[src/rtl/layer_inter_1_2_pool_reader.sv]
// Scans the layer-1/2 intermediate buffer through both RAM ports (rows r and r+1)
// and streams signed 2x2 max-pooled values to layer 2, then pulses done.
module layer_inter_1_2_pool_reader #(
    parameter int ADDR_WIDTH  = 9,
    parameter int DATA_WIDTH  = 16,
    parameter int FMAP_WIDTH  = 22,
    parameter int FMAP_HEIGHT = 22
) (
    input  logic                  clock,
    input  logic                  reset,
    input  logic                  enable,
    input  logic                  layer_reset,
    output logic                  rden_a,
    output logic                  rden_b,
    output logic                  wren_a,
    output logic                  wren_b,
    output logic [ADDR_WIDTH-1:0] address_a,
    output logic [ADDR_WIDTH-1:0] address_b,
    input  logic [DATA_WIDTH-1:0] q_a,
    input  logic [DATA_WIDTH-1:0] q_b,
    output logic [DATA_WIDTH-1:0] pool_out,
    output logic                  pool_valid,
    output logic [ADDR_WIDTH-1:0] pool_index,
    output logic                  done
);

    localparam logic [ADDR_WIDTH-1:0] ONE       = ADDR_WIDTH'(1);
    localparam logic [ADDR_WIDTH-1:0] TWO       = ADDR_WIDTH'(2);
    localparam logic [ADDR_WIDTH-1:0] WIDTH_A   = ADDR_WIDTH'(FMAP_WIDTH);
    localparam logic [ADDR_WIDTH-1:0] WRAP_STEP = ADDR_WIDTH'(FMAP_WIDTH + 1);
    localparam logic [ADDR_WIDTH-1:0] COL_LAST  = ADDR_WIDTH'(FMAP_WIDTH - 1);
    localparam logic [ADDR_WIDTH-1:0] ROW_LAST  = ADDR_WIDTH'(FMAP_HEIGHT - 2);
    localparam logic [ADDR_WIDTH-1:0] POOL_LAST = ADDR_WIDTH'((FMAP_WIDTH / 2) * (FMAP_HEIGHT / 2) - 1);

    typedef enum logic [1:0] {
        S_IDLE,
        S_READ,
        S_DRAIN,
        S_FINISH
    } state_t;

    state_t                        state_q, state_d;
    logic [ADDR_WIDTH-1:0]         row_q, row_d;
    logic [ADDR_WIDTH-1:0]         col_q, col_d;
    logic [ADDR_WIDTH-1:0]         addr_a_q, addr_a_d;
    logic [ADDR_WIDTH-1:0]         addr_b_q, addr_b_d;
    logic                          rd_valid_q, rd_valid_d;
    logic                          col_odd_q, col_odd_d;
    logic signed [DATA_WIDTH-1:0]  hold_q, hold_d;
    logic signed [DATA_WIDTH-1:0]  pool_out_q, pool_out_d;
    logic                          pool_valid_q, pool_valid_d;
    logic [ADDR_WIDTH-1:0]         pool_index_q, pool_index_d;
    logic                          done_q, done_d;

    logic                          rd_issue;
    logic signed [DATA_WIDTH-1:0]  qa_s, qb_s, col_max, win_max;

    assign qa_s    = q_a;
    assign qb_s    = q_b;
    assign col_max = (qa_s >= qb_s) ? qa_s : qb_s;
    assign win_max = (hold_q >= col_max) ? hold_q : col_max;

    assign rd_issue   = (state_q == S_READ) && enable;
    assign rden_a     = rd_issue;
    assign rden_b     = rd_issue;
    assign wren_a     = 1'b0;
    assign wren_b     = 1'b0;
    assign address_a  = addr_a_q;
    assign address_b  = addr_b_q;
    assign pool_out   = pool_out_q;
    assign pool_valid = pool_valid_q;
    assign pool_index = pool_index_q;
    assign done       = done_q;

    always_comb begin
        state_d      = state_q;
        row_d        = row_q;
        col_d        = col_q;
        addr_a_d     = addr_a_q;
        addr_b_d     = addr_b_q;
        hold_d       = hold_q;
        pool_out_d   = pool_out_q;
        pool_valid_d = 1'b0;
        pool_index_d = pool_index_q;
        done_d       = 1'b0;
        rd_valid_d   = rd_issue;
        col_odd_d    = col_q[0];

        // Even column returns seed the window, odd column returns close it.
        if (pool_valid_q) pool_index_d = pool_index_q + ONE;
        if (rd_valid_q) begin
            if (!col_odd_q) begin
                hold_d = col_max;
            end else begin
                pool_out_d   = win_max;
                pool_valid_d = 1'b1;
            end
        end

        case (state_q)
            S_IDLE: begin
                row_d    = '0;
                col_d    = '0;
                addr_a_d = '0;
                addr_b_d = WIDTH_A;
                if (enable) state_d = S_READ;
            end
            S_READ: begin
                if (rd_issue) begin
                    if (col_q == COL_LAST) begin
                        col_d    = '0;
                        row_d    = row_q + TWO;
                        addr_a_d = addr_a_q + WRAP_STEP;
                        addr_b_d = addr_b_q + WRAP_STEP;
                        if (row_q == ROW_LAST) state_d = S_DRAIN;
                    end else begin
                        col_d    = col_q + ONE;
                        addr_a_d = addr_a_q + ONE;
                        addr_b_d = addr_b_q + ONE;
                    end
                end
            end
            S_DRAIN: begin
                if (pool_valid_q && (pool_index_q == POOL_LAST)) begin
                    state_d = S_FINISH;
                    done_d  = 1'b1;
                end
            end
            S_FINISH: begin
                // Parked until the controller clears us, so a lingering grant cannot rescan.
                state_d = S_FINISH;
            end
            default: state_d = S_IDLE;
        endcase

        if (layer_reset) begin
            state_d      = S_IDLE;
            row_d        = '0;
            col_d        = '0;
            addr_a_d     = '0;
            addr_b_d     = WIDTH_A;
            rd_valid_d   = 1'b0;
            col_odd_d    = 1'b0;
            hold_d       = '0;
            pool_out_d   = '0;
            pool_valid_d = 1'b0;
            pool_index_d = '0;
            done_d       = 1'b0;
        end
    end

    always_ff @(posedge clock or posedge reset) begin
        if (reset) begin
            state_q      <= S_IDLE;
            row_q        <= '0;
            col_q        <= '0;
            addr_a_q     <= '0;
            addr_b_q     <= '0;
            rd_valid_q   <= 1'b0;
            col_odd_q    <= 1'b0;
            hold_q       <= '0;
            pool_out_q   <= '0;
            pool_valid_q <= 1'b0;
            pool_index_q <= '0;
            done_q       <= 1'b0;
        end else begin
            state_q      <= state_d;
            row_q        <= row_d;
            col_q        <= col_d;
            addr_a_q     <= addr_a_d;
            addr_b_q     <= addr_b_d;
            rd_valid_q   <= rd_valid_d;
            col_odd_q    <= col_odd_d;
            hold_q       <= hold_d;
            pool_out_q   <= pool_out_d;
            pool_valid_q <= pool_valid_d;
            pool_index_q <= pool_index_d;
            done_q       <= done_d;
        end
    end

endmodule

[config.mk]
export PLATFORM = ihp-sg13g2
export DESIGN_NAME = layer_inter_1_2_pool_reader
export DESIGN_NICKNAME = d
export VERILOG_FILES = /design/src/rtl/layer_inter_1_2_pool_reader.sv
export SDC_FILE = /design/constraint.sdc
export NUM_CORES = 1
export LEC_CHECK = 0
export BUFFER_PORTS_ARGS = -buffer_cell sg13g2_buf_2
export CAP_MARGIN = 20
export CORE_MARGIN = 25
export CORE_UTILIZATION = 55
export DETAILED_ROUTE_END_ITERATION = 10
export PLACE_DENSITY = 0.78
export SLEW_MARGIN = 15
export SYNTH_ARGS = -nofsm -noshare
export SYNTH_HDL_FRONTEND = slang
export SYNTH_SLANG_ARGS = --single-unit
[constraint.sdc]
create_clock -name clock -period 2.6 [get_ports clock]
set_input_delay 0.13 -clock clock [delete_from_list [all_inputs] [get_ports clock]]
set_output_delay 0.13 -clock clock [all_outputs]
set_load 0.02 [all_outputs]
[After elaboration in Yosys (flattened, before gate mapping)]
Cells that the tools add are included.
Word-level totals
  bits in registers: 83
  input bits: 36
  output and inout port bits: 49
Cells by class
  $lt $le $gt $ge: 2
  add/subtract/negate cells: 7
  reductions and logical operators: 12
  equality and inequality tests: 12
  mux-type cells: 41
Operators by type and width (count)
  two-way mux 16 bit: 8
  two-way mux 9 bit: 14
  one-hot mux 9 bit (2 select lines): 4
  adder 9 x 1 -> 9 bit, second input constant: 4
  >= comparator 16 bit: 2
  adder 9 x 5 -> 9 bit, second input constant: 2
  == test 9 x 5 -> 1 bit, second input constant: 2
  two-way mux 2 bit: 6
  adder 9 x 2 -> 9 bit, second input constant: 1
  == test 9 x 7 -> 1 bit, second input constant: 1
  inequality test 3 bit, second input constant: 3
  two-way mux 1 bit: 8
  one-hot mux 2 bit (4 select lines): 1
  inequality test 3 x 2 -> 1 bit, second input constant: 2
  AND reduction 2 bit: 3
  nonzero test 2 bit: 3
  AND reduction 5 bit: 1
  == test 2 bit, second input constant: 2
  AND reduction 3 bit: 1
  nonzero test 3 bit: 1
  == test 2 x 1 -> 1 bit, second input constant: 1
  logical AND 1 bit: 2
  logical NOT 2 bit: 1
  inequality test 2 bit, second input constant: 1

[Logic depth before layout (Yosys ltp)]
Gate-level depths: netlist of the first run.
  depth after elaboration: 7
  mapped depth: 17
  gate-level depth less buffers: 12

[Worst setup path after synthesis of the first run]
Ideal clock, no wire load.
  path type: in2reg
  start: input port q_a[10]
  end: register pool_out_q[1], in the netlist pool_out[1]
  slack: 719 ps
  stages: 16
  path buffers: 4
  data required time: 2478 ps
  arrival: 1759 ps
  setup time: 122 ps
  cells stage by stage: buf_2 nor2b_1 nor2b_1 a221oi_1 nand4_1 o21ai_1 buf_4 buf_16 mux2_1 o21ai_1 inv_1 a221oi_1 a21oi_2 buf_4 or4_1 nand4_1
On the way
  longest elaborated chain between the ends: 7
RTL lines
  start: declaration: RTL line 19  | input logic [DATA_WIDTH-1:0] q_a,
  >= comparator 16 bit: RTL line 60  | assign col_max = (qa_s >= qb_s) ? qa_s : qb_s;
  two-way mux 16 bit *: RTL line 60
  >= comparator 16 bit: RTL line 61  | assign win_max = (hold_q >= col_max) ? hold_q : col_max;
  two-way mux 16 bit *: RTL line 61
  two-way mux 16 bit *: RTL line 92  | if (!col_odd_q) begin
  two-way mux 16 bit *: RTL line 91  | if (rd_valid_q) begin
  two-way mux 16 bit *: RTL line 136  | if (layer_reset) begin
  end signal: assignment: RTL line 175  | pool_out_q <= pool_out_d;
  end: declaration: RTL line 50  | logic signed [DATA_WIDTH-1:0] pool_out_q, pool_out_d;
Mark *: on every way between the ends. The rest lies on a longest branch, timed or not. The select of a mux whose other input is x is not followed.
A chain may end at the register's enable or synchronous reset.

[Worst setup path after layout of the first run]
  start: input port q_b[8]
  end: register pool_out_q[12], in the netlist pool_out[12]
On the way
  longest elaborated chain between the ends: 7
RTL lines
  start: declaration: RTL line 20  | input logic [DATA_WIDTH-1:0] q_b,
  >= comparator 16 bit: RTL line 60
  two-way mux 16 bit *: RTL line 60
  >= comparator 16 bit: RTL line 61
  two-way mux 16 bit *: RTL line 61
  two-way mux 16 bit *: RTL line 92
  two-way mux 16 bit *: RTL line 91
  two-way mux 16 bit *: RTL line 136
Marks and branches as above.

==> results.md, run 1 <==
* Status: complete, but fails checks
* Violated checks: fanout limit
* Placed cell areas at a little over 10000 sq um
* Crit end category: flip-flop
* Num CTS Buffers at 17
* Postcts setup bufs at 0
* Routability Congestion at ~0.56
* Initial antenna violation count at 0
* Clock slew at reported path FFs at 0.04 ns
* Critical path class: input port to flip-flop
* Die outline height at around 180 microns
* Metal4 WL at between 800 and 900 microns
* Pint at 2298 uW
* Register area at between 4000 and 5000 sq um
* Ant. Diodes at 0
* Sequential Power Share at roughly 60%
* Routed Metal3 length at 7950 microns
* CP Launch Type: input port
* 1st-pass router iterations at 5
* FILL cells at slightly below 900
* Final setup viols at 0
* Final ANT Viol Nets at 0
* Metal2 WL at around 11000 microns
* Overall die width at approximately 180 microns
* Core area at 16840 sq um
* Synth warn at 1
* Max frequency at approximately 440 MHz
* Clock root buffer master: buf_4
* Yosys cell types at 33
* Clock power frac at 29.1%
* WL/cell at approximately 25 microns
* IO Pins at 85
* Synth Register Bits at just over 80
* Final worst-path setup slack at approximately 0.34 ns
* Tap Count at 0
* Leakage at between 0.4 and 0.5 uW
* Fin. max-slew vios at 0
* Via count at about 4900
* Post-Layout Inst Area at about 11000 sq um
* RSZ-0062 raised after global routing: no
* Top FF cell, synth: dfrbpq_1
* Part of the power in combinational logic at under 10%
* Sequential area share after synthesis at about 42%
* IO Port Bufs at 82
* First-pass GRT wire length at roughly 32000 microns
* Post-cts repair resize count at 0
* Initial Util at between 50% and 60%
* TNS Setup at 0 ns
* Via/cell ratio at 6.284
* CTS tree: built
* Layout cell share with drive strength beyond 1 at approximately 14%
* Final Hold Fails at 0
* DRC viols at 0
* Place WS at around 0.034 ns
* DP HPWL at ~16000 microns
* Power per Cell Area at between 200 and 300 nW/um^2
* Clk sinks at between 80 and 90
* Synth Instances at ~660
* Post-Syn Area at around 9500 sq um
* Post-CTS Hold Buffers at 0
* Clock Tree Buf Depth at 2
* Global route overflow at 0
* Pins over their fanout limit at 1
* NetSw at between 500 and 600 uW
* Final WL at just under 20000 microns
* Area growth syn-to-layout at 12.17%
* Syn Area/Cell at roughly 14 sq um
* Switching share of power at 18.07%
* Die Area at roughly 33000 sq um
* Multi-input gate area at 4805 sq um
* Post-route minimum period at 2.260 ns
* Req. time, crit path at between 2 and 3 ns
* Largest net degree at the start of global routing at 17
* Least-Margin Pin Slew at 0.4049 ns
* Max Cap Viol at 0
* Initial drt markers at about 360
* Maximum vdd ir drop at approximately 0.0080 V
* Site Rows at 34
* Final Cycle Share at 86.92%
* HP Class: input port to flip-flop
* All-layer global routing usage at under 10%
* Critical path arrival at about 2.5 ns
* Vias in the first global route at approximately 4900
* Worst Clk Skew at just over 0.004 ns
* Layout Nets at approximately 800
* Max_slew headroom at 83.85%
* Worst skew pair latency at 0.33 ns
* # H-tree levels at 4
* Crit-path max FO at 8
## worst paths after layout
| check | startpoint | to | slack [ns] | depth (start not counted) |
|---|---|---|---|---|
| min in group asynchronous | reset | pool_index[1] | 0.14 | 2 |
| setup reg to reg | col_q[5] | address_b[8] | 0.62 | 12 |
| max in group asynchronous | reset | address_b[1] | 1.71 | 5 |
| hold reg to reg | address_a[2] | address_a[2] | 0.31 | 2 |
| hold / removal | q_b[15] | pool_out[15] | 0.04 | 3 |
| setup / recovery | q_b[8] | pool_out[12] | 0.34 | 18 |
## cells by family (layout without fill, tap and decap cells)
| logic type | after synthesis | after routing | synth area share, % |
|---|---|---|---|
| and+or+nand+nor | 302 | 302 | 27.07 |
| AOI/OAI and AO/OA | 118 | 118 | 12.39 |
| xor gates and xnor gates | 49 | 49 | 7.453 |
| buffers and inverters | 92 | 210 | 7.491 |
| other | 1 | 2 | 0.07605 |
| DFF | 82 | 82 | 42.10 |
| muxes | 18 | 18 | 3.422 |
## registers in the layout (all words and copies together) (netlist names)
| name | flops |
|---|---|
| address_a | 9 |
| address_b | 9 |
| col_odd_q | 1 |
| col_q | 9 |
| done | 1 |
| hold_q | 16 |
| pool_index | 9 |
| pool_out | 16 |
| pool_valid | 1 |
| rd_valid_q | 1 |
| row_q | 8 |
| state_q | 2 |
## power by group through the flow
stage,combinational (uW),clock (uW),sequential [uW]
after floorplan,189,0,1740
after global placement,247,0,1740
after detailed placement,257,0,1750
after CTS,258,830,1730
after global routing,288,884,1730
final,261,817,1730
## cell usage in the layout, fill, tap and decap left out, types with 2 or more instances in the layout
master,Yosys,routed
or3_1,8,8
or4_1,7,7
a221oi_1,9,9
dfrbpq_1,82,82
nor2b_1,12,12
and2_1,15,15
buf_8,3,18
buf_1,32,43
and4_1,2,2
nor4_2,2,2
buf_2,2,86
nand4_1,10,10
a22oi_1,24,24
nand3_1,32,32
o21ai_1,46,46
or2_1,6,6
xnor2_1,18,18
nand3b_1,3,3
a21o_1,4,4
mux2_1,18,18
nor4_1,7,7
tielo,1,2
nand2_1,76,76
xor2_1,31,31
a21oi_1,34,34
nand2b_1,13,13
inv_1,48,62
nor3_1,16,16
nor2_1,92,92
## stage by stage
step	total power [uW]	hold slack, ns	instances	util, %
2_1_floorplan	1934	0.2427	663	-
3_3_place_gp	1992	0.2816	750	60.78
3_5_place_dp	2002	0.2950	750	60.78
4_1_cts	2815	0.01715	781	63.56
5_1_grt	2899	0.002562	781	63.56
6_report	2805	0.03636	781	63.56
## worst max-delay path, stage by stage
cell      delay (ns)
buf_2           0.08
nor2b_1         0.12
o21ai_1         0.11
a221oi_1        0.16
nand4_1         0.14
o21ai_1         0.15
buf_8           0.12
buf_2           0.14
buf_1           0.15
mux2_1          0.22
o21ai_1         0.14
nand3_1         0.10
nand3_1         0.09
a21oi_2         0.12
buf_1           0.16
buf_1           0.12
a22oi_1         0.09
nand3_1         0.11
## layer usage
| layer | share of wire, % | GRT usage [%] |
|---|---|---|
| Metal5 | 0.13 | 0 |
| Metal4 | 4.3 | 0 |
| Metal3 | 40 | 11.47 |
| Metal2 | 56 | 22.21 |
## cell usage after synthesis (all sizes together), types with 3 or more instances
| cell type | instances | area share (%) |
|---|---|---|
| xnor2 | 18 | 2.7 |
| nor3 | 16 | 1.5 |
| nor2b | 12 | 1.1 |
| nor2 | 92 | 7.0 |
| nand3b | 3 | 0.40 |
| dfrbpq | 82 | 42 |
| a21oi | 35 | 3.4 |
| nand2b | 13 | 1.2 |
| nor4 | 9 | 1.3 |
| or3 | 8 | 1.1 |
| and2 | 15 | 1.4 |
| mux2 | 18 | 3.4 |
| nand2 | 76 | 5.8 |
| a221oi | 9 | 1.4 |
| xor2 | 31 | 4.7 |
| or2 | 6 | 0.57 |
| or4 | 7 | 1.1 |
| o21ai | 46 | 4.4 |
| inv | 48 | 2.7 |
| a21o | 4 | 0.53 |
| nand3 | 32 | 3.0 |
| nand4 | 10 | 1.1 |
| buf | 44 | 4.8 |
| a22oi | 24 | 2.7 |
## cell type report
class | count | area share [%]
Clock buffer | 17 | 3.661
Clock inverter | 14 | 0.7119
Inverter | 48 | 2.441
Multi-Input combinational cell | 487 | 44.88
Sequential cell | 82 | 37.53
Tie cell | 2 | 0.1356
Timing Repair Buffer | 131 | 10.64
Power figures use the tool's default switching activity.
==> inputs of run 2 (changes only) <==
--- a/config.mk
+++ b/config.mk
@@ -5,12 +5,13 @@
 export SDC_FILE = /design/constraint.sdc
 export NUM_CORES = 1
 export LEC_CHECK = 0
+export ABC_AREA = 1
 export BUFFER_PORTS_ARGS = -buffer_cell sg13g2_buf_2
 export CAP_MARGIN = 20
 export CORE_MARGIN = 25
 export CORE_UTILIZATION = 55
 export DETAILED_ROUTE_END_ITERATION = 10
-export PLACE_DENSITY = 0.78
+export PLACE_DENSITY = 0.79
 export SLEW_MARGIN = 15
 export SYNTH_ARGS = -nofsm -noshare
 export SYNTH_HDL_FRONTEND = slang
==> results.md, run 2 <==
* Post-route minimum period at 2.156 ns
* Placed cell count at around 740
* Overall die width at between 150 and 200 microns
* Post-cts repair resize count at 0
* Top FF cell, synth: dfrbpq_1
* NetSw at approximately 690 uW
* Pint at about 2400 uW
* CP Launch Type: flip-flop
* Violated checks: fanout limit
* All-layer global routing usage at between 7 and 8%
* Num CTS Buffers at 17
* Crit-path max FO at 6
* 1st-pass router iterations at 4
* Die Area at around 31000 sq um
* Maximum vdd ir drop at approximately 0.014 V
* CTS tree: built
* Largest family of logic cells by synthesized area: simple AND/OR/NAND/NOR gates
* Top post-synthesis cells by count: 127 x nand2_1, 89 x inv_1, 82 x dfrbpq_1, 65 x nor2_1, 48 x o21ai_1
* Clk sinks at between 80 and 90
* Yosys cell types at 29
* IO Port Bufs at a little over 80
* RSZ-0062 raised after global routing: no
* Initial drt markers at 180
* Max_slew headroom at roughly three quarters
* IO Pins at between 80 and 90
* Clock slew at reported path FFs at 0.03 ns
* Clock root buffer master: buf_4
* Worst stage delay on the critical path at between 0.4 and 0.5 ns
* Final setup viols at 0
* Global route overflow at 0
* Part of the power in combinational logic at between 10% and 20%
* Via/cell ratio at around 5.8
* DRC viols at 0
* Routability Congestion at a little over 0.5
* Final Non-Filler Cells at ~770
* TNS Setup at 0 ns
* Post-synthesis simple-gate area fraction at 32.90%
* Post-Layout Inst Area at ~9900 sq um
* Synth Register Bits at about 80
* Sequential Power Share at between 50% and 60%
* Switching share of power at between 20 and 25%
* Req. time, crit path at between 2 and 3 ns
* Ant. Diodes at 0
* Synth top area share at a little under half
* Complex-gate fraction of the synthesized area at around a tenth
* Initial Util at between 50% and 60%
* XOR/XNOR share of the synthesized area at 1.511%
* Syn Area/Cell at between 10 and 15 sq um
* Max Cap Viol at 0
* Vias in the first global route at 4574
* Area growth syn-to-layout at 14.44%
* Layout cell share with drive strength beyond 1 at between 10% and 20%
* Worst path cell trace: inv_1, nor2_1, nand3_1, nor4_1, a21oi_1, nor2_1, nor2b_1, nor2_1, inv_1, o21ai_1, nand2_1, inv_1, nand2_1, nor2b_1, o21ai_1, a21oi_1
* Crit end category: flip-flop
* Slowest stage cell, crit path: nor4_1
* Placed cell areas at about 9400 sq um
* Final WL at 17230 microns
* Synth Instances at 635
* # H-tree levels at 4
* Post-synthesis mux area share at 0%
* FILL cells at just under 800
* Critical path class: flip-flop to flip-flop
* Tap Count at 0
* Pins over their fanout limit at 1
* First-pass GRT wire length at 28250 microns
* Least-Margin Pin Slew at ~0.6 ns
* Critical path arrival at 2.37 ns
* Power per Cell Area at between 300 and 400 nW/um^2
* Fin. max-slew vios at 0
* Largest net degree at the start of global routing at 17
* Leakage at between 0.3 and 0.4 uW
* Postcts setup bufs at 0
* DP HPWL at between 10000 and 15000 microns
* Layout Nets at around 800
* Clock power frac at about a quarter
* Final ANT Viol Nets at 0
* Largest area contributor in the netlist: dfrbpq_1
* Final Cycle Share at between 80% and 90%
* Sequential area share after synthesis at 46.46%
* Core area at ~15000 sq um
* Worst skew pair latency at between 0.3 and 0.4 ns
* Worst Clk Skew at roughly 0.0046 ns
* Final Core Density at 65.55%
* Post-Syn Area at about 8600 sq um
* HP Class: input port to flip-flop
* Cell with the most instances after synthesis: nand2_1
* Via count at 4450
* Clock Tree Buf Depth at 2
* Area contributors post-synth: dfrbpq_1 46%, nand2_1 11%, inv_1 5.6%, nor2_1 5.5%, o21ai_1 5.0%
* Final Hold Fails at 0
* Initial antenna violation count at 0
* Status: complete, but fails checks
* Synth warn at 1
* Site Rows at 32
* Most frequent cells in the layout: 127 x nand2_1, 103 x inv_1, 83 x buf_2
* Commonest non-fill, non-tap cell in the layout: nand2_1
* Max frequency at roughly 460 MHz
* Die outline height at between 150 and 200 microns
* WL/cell at about 22 microns
## run 2: what timing repair did
item                       in CTS  in global routing
hold buffers                    1                  0
hold endpoints to repair        1                  0
setup endpoints to repair       0                  0
## run 2: cell type report
class / count / area (sq um) / area share (%)
Clock inverter: 14 / 76.20 / 0.7701
Sequential cell: 82 / 4017 / 40.59
Tie cell: 2 / 14.52 / 0.1467
Timing Repair Buffer: 117 / 1009 / 10.19
Multi-Input combinational cell: 441 / 3859 / 39.00
Clock buffer: 17 / 391.9 / 3.960
Inverter: 94 / 528.0 / 5.336
## run 2: critical path: cells and delay by family (launching register included)
| family | cells | cell delay [ns] |
|---|---|---|
| simple gates | 9 | 1.11 |
| compound gates | 4 | 0.54 |
| flops | 1 | 0.20 |
| buf+inv | 3 | 0.19 |
## run 2: per-layer routing
layer	track usage (%)	routed length (microns)	vias to the layer above	share of wire (%)
Metal3	12.01	7349	101	43
Metal2	19.84	9405	1996	55
Metal5	0	0	-	0
Metal4	0.2455	476	0	2.8
Metal1	-	-	2353	-
## run 2: path summary, 6_finish.rpt
kind	start	cells after the start	slack (ns)	endpoint
worst max-delay path	col_q[4]	16	0.44	address_a[7]
worst min-delay path	q_b[15]	3	0.01	pool_out[15]
worst max register to register	col_q[4]	16	0.44	address_a[7]
worst min register to register	row_q[4]	2	0.29	row_q[4]
max in group asynchronous	reset	5	1.77	address_a[3]
min in group asynchronous	reset	2	0.06	pool_out[4]
## run 2: cell families after synthesis
group	count (synthesis)
and+or+nand+nor	338
buffers and inverters	111
AOI/OAI and AO/OA	94
DFF	82
xor gates and xnor gates	9
other	1
## run 2: power groups by stage
stage	clock, uW	combinational (uW)	sequential, uW
final	817	459	1850
after global routing	889	516	1850
after CTS	829	459	1850
after detailed placement	0	454	1870
after global placement	0	439	1860
after floorplan	0	313	1870
## run 2: through the flow
step	setup slack (ns)	hold slack (ns)	total power, uW
after floorplan	0.5938	0.2379	2187
after global placement	0.2418	0.2780	2304
after detailed placement	0.1284	0.2815	2320
after CTS	0.4705	0.008215	3136
after global routing	0.05499	0.008240	3259
final	0.4443	0.009970	3126
==> inputs of run 3 (changes only) <==
==> constraint.sdc (replaced) <==
create_clock -name clock -period 2.2 [get_ports clock]
set_input_delay 0.11 -clock clock [delete_from_list [all_inputs] [get_ports clock]]
set_output_delay 0.11 -clock clock [all_outputs]
set_load 0.02 [all_outputs]
==> results.md, run 3 (synthesis results as in run 2) <==
* Status: complete, but fails checks
* Violated checks: fanout limit
* Core area at about 15000 sq um
* Overall die width at between 150 and 200 microns
* Fin. max-slew vios at 0
* Layout Nets at a little over 800
* Placed cell count at 754
* First-pass GRT wire length at approximately 28000 microns
* TNS Setup at 0 ns
* Initial drt markers at 219
* Via/cell ratio at about 5.7
* CTS tree: built
* R2R depth at 18
* Most frequent cells in the layout: 124 x nand2_1, 102 x inv_1, 84 x buf_2
* Initial Util at between 50% and 60%
* Layout cell share with drive strength beyond 1 at 19.37%
* Die outline height at about 180 microns
* Vias in the first global route at between 4000 and 5000
* Final setup viols at 0
* Final ANT Viol Nets at 0
* Final Cycle Share at 91.58%
* WL/cell at around 22 microns
* HP Class: input port to flip-flop
* Crit-path max FO at 5
* Leakage at between 0.3 and 0.4 uW
* Req. time, crit path at 2.41 ns
* IO Port Bufs at between 80 and 90
* Worst Clk Skew at roughly 0.0033 ns
* Worst skew pair latency at around 0.33 ns
* DRC viols at 0
* Pins over their fanout limit at 1
* DP HPWL at between 10000 and 15000 microns
* IO Pins at 85
* Maximum vdd ir drop at around 0.014 V
* WHS Path Cells at 3
* 1st-pass router iterations at 4
* Post-route minimum period at just over 2 ns
* Critical path arrival at ~2.2 ns
* Worst stage delay on the critical path at about 0.19 ns
* Slowest stage cell, crit path: dfrbpq_1
* Final Non-Filler Cells at 795
* Routability Congestion at about 0.52
* RSZ-0062 raised after global routing: yes
* Worst setup path startpoint: col_q[5]
* Via count at roughly 4500
* Final Hold Fails at 0
* Final WL at 17340 microns
* Worst flop-to-flop path startpoint: col_q[5]
* All-layer global routing usage at 7.735%
* Power per Cell Area at about 370 nW/um^2
* Max frequency at roughly 500 MHz
* Max Cap Viol at 0
* Setup slack, reg-to-reg at roughly 0.19 ns
* Largest net degree at the start of global routing at 17
* Die Area at around 30000 sq um
* Worst path cell trace: nor2_1, nand3_1, nor3_2, nand2_2, xnor2_1, a21oi_2, nand2_1, inv_1, nor2_1, nand2_2, o21ai_1, nand3_1, inv_1, nand2_1, inv_1, nand2_1, xor2_1, nor2_1
* Clock Tree Buf Depth at 2
* Critical path class: flip-flop to flip-flop
* Least-Margin Pin Slew at roughly 0.35 ns
* Global route overflow at 0
* Commonest non-fill, non-tap cell in the layout: nand2_1
* Initial antenna violation count at 0
* # H-tree levels at 4
* Num CTS Buffers at 17
* Clock slew at reported path FFs at about 0.030 ns
* Area growth syn-to-layout at 18.23%
* Tap Count at 0
* Crit end category: flip-flop
* Clk sinks at slightly above 80
* Min-Delay Startpoint: enable
* Site Rows at 32
* CP Launch Type: flip-flop
* Max_slew headroom at 86.13%
* Ant. Diodes at 0
* Clock root buffer master: buf_4
run 3: cell types whose count changed in the layout (fill, tap and decap cells not counted), sizes merged:
cell	delta
buf	+25
dlygate4sd3	+3
run 3: power breakdown:
| group | total [uW] | internal (uW) | switching (uW) |
|---|---|---|---|
| Sequential | 2190 | 2140 | 52.3 |
| Clock | 961 | 567 | 394 |
| Combinational | 585 | 208 | 377 |
run 3: final timing paths:
| check | endpoint |
|---|---|
| worst max-delay path | address_b[8] |
| worst min-delay path | rd_valid_q |
| worst max register to register | address_b[8] |
| worst min register to register | pool_out[2] |
| max in group asynchronous | address_b[6] |
| min in group asynchronous | pool_out[7] |
run 3: metal layers:
layer / global-route usage, % / wire, microns / vias to the layer above
Metal5: 0 / 17 / -
Metal1: - / - / 2412
Metal3: 11.90 / 7419 / 101
Metal2: 19.87 / 9506 / 1990
Metal4: 0.05775 / 400 / 7
run 3: area by class of cell:
class	count	area (sq um)
Sequential cell	82	4017
Multi-Input combinational cell	441	3899
Fill cell	754	4872
Clock inverter	14	76.20
Inverter	94	529.8
Clock buffer	17	391.9
Timing Repair Buffer	145	1295
Tie cell	2	14.52
run 3: metrics by stage:
stage | cell area (sq um) | worst slack, ns | utilization (%) | hold slack, ns | total power [uW]
after CTS | 10100 | 0.03947 | 66.88 | 0.06699 | 3724
after detailed placement | 9562 | -0.1209 | 63.34 | 0.2826 | 2765
final | 10220 | 0.1853 | 67.73 | 0.08382 | 3733
after global placement | 9562 | 0.03336 | 63.34 | 0.2807 | 2743
after floorplan | 8655 | 0.2138 | - | 0.2179 | 2585
after global routing | 10220 | -0.01959 | 67.73 | 0.06743 | 3893
run 3: critical path: cells and delay by family (launching register included):
family	cells	cell delay (ns)
buffers and inverters	3	0.18
AOI/OAI and AO/OA	2	0.24
xor gates and xnor gates	2	0.27
and+or+nand+nor	11	1.02
DFF	1	0.19
run 3: repair_timing:
item | in CTS | in global routing
resized for setup | 0 | 16
setup buffers | 0 | 6
endpoints found under the setup margin | 0 | 20
hold buffers | 4 | 0
endpoints found under the hold margin | 3 | 0
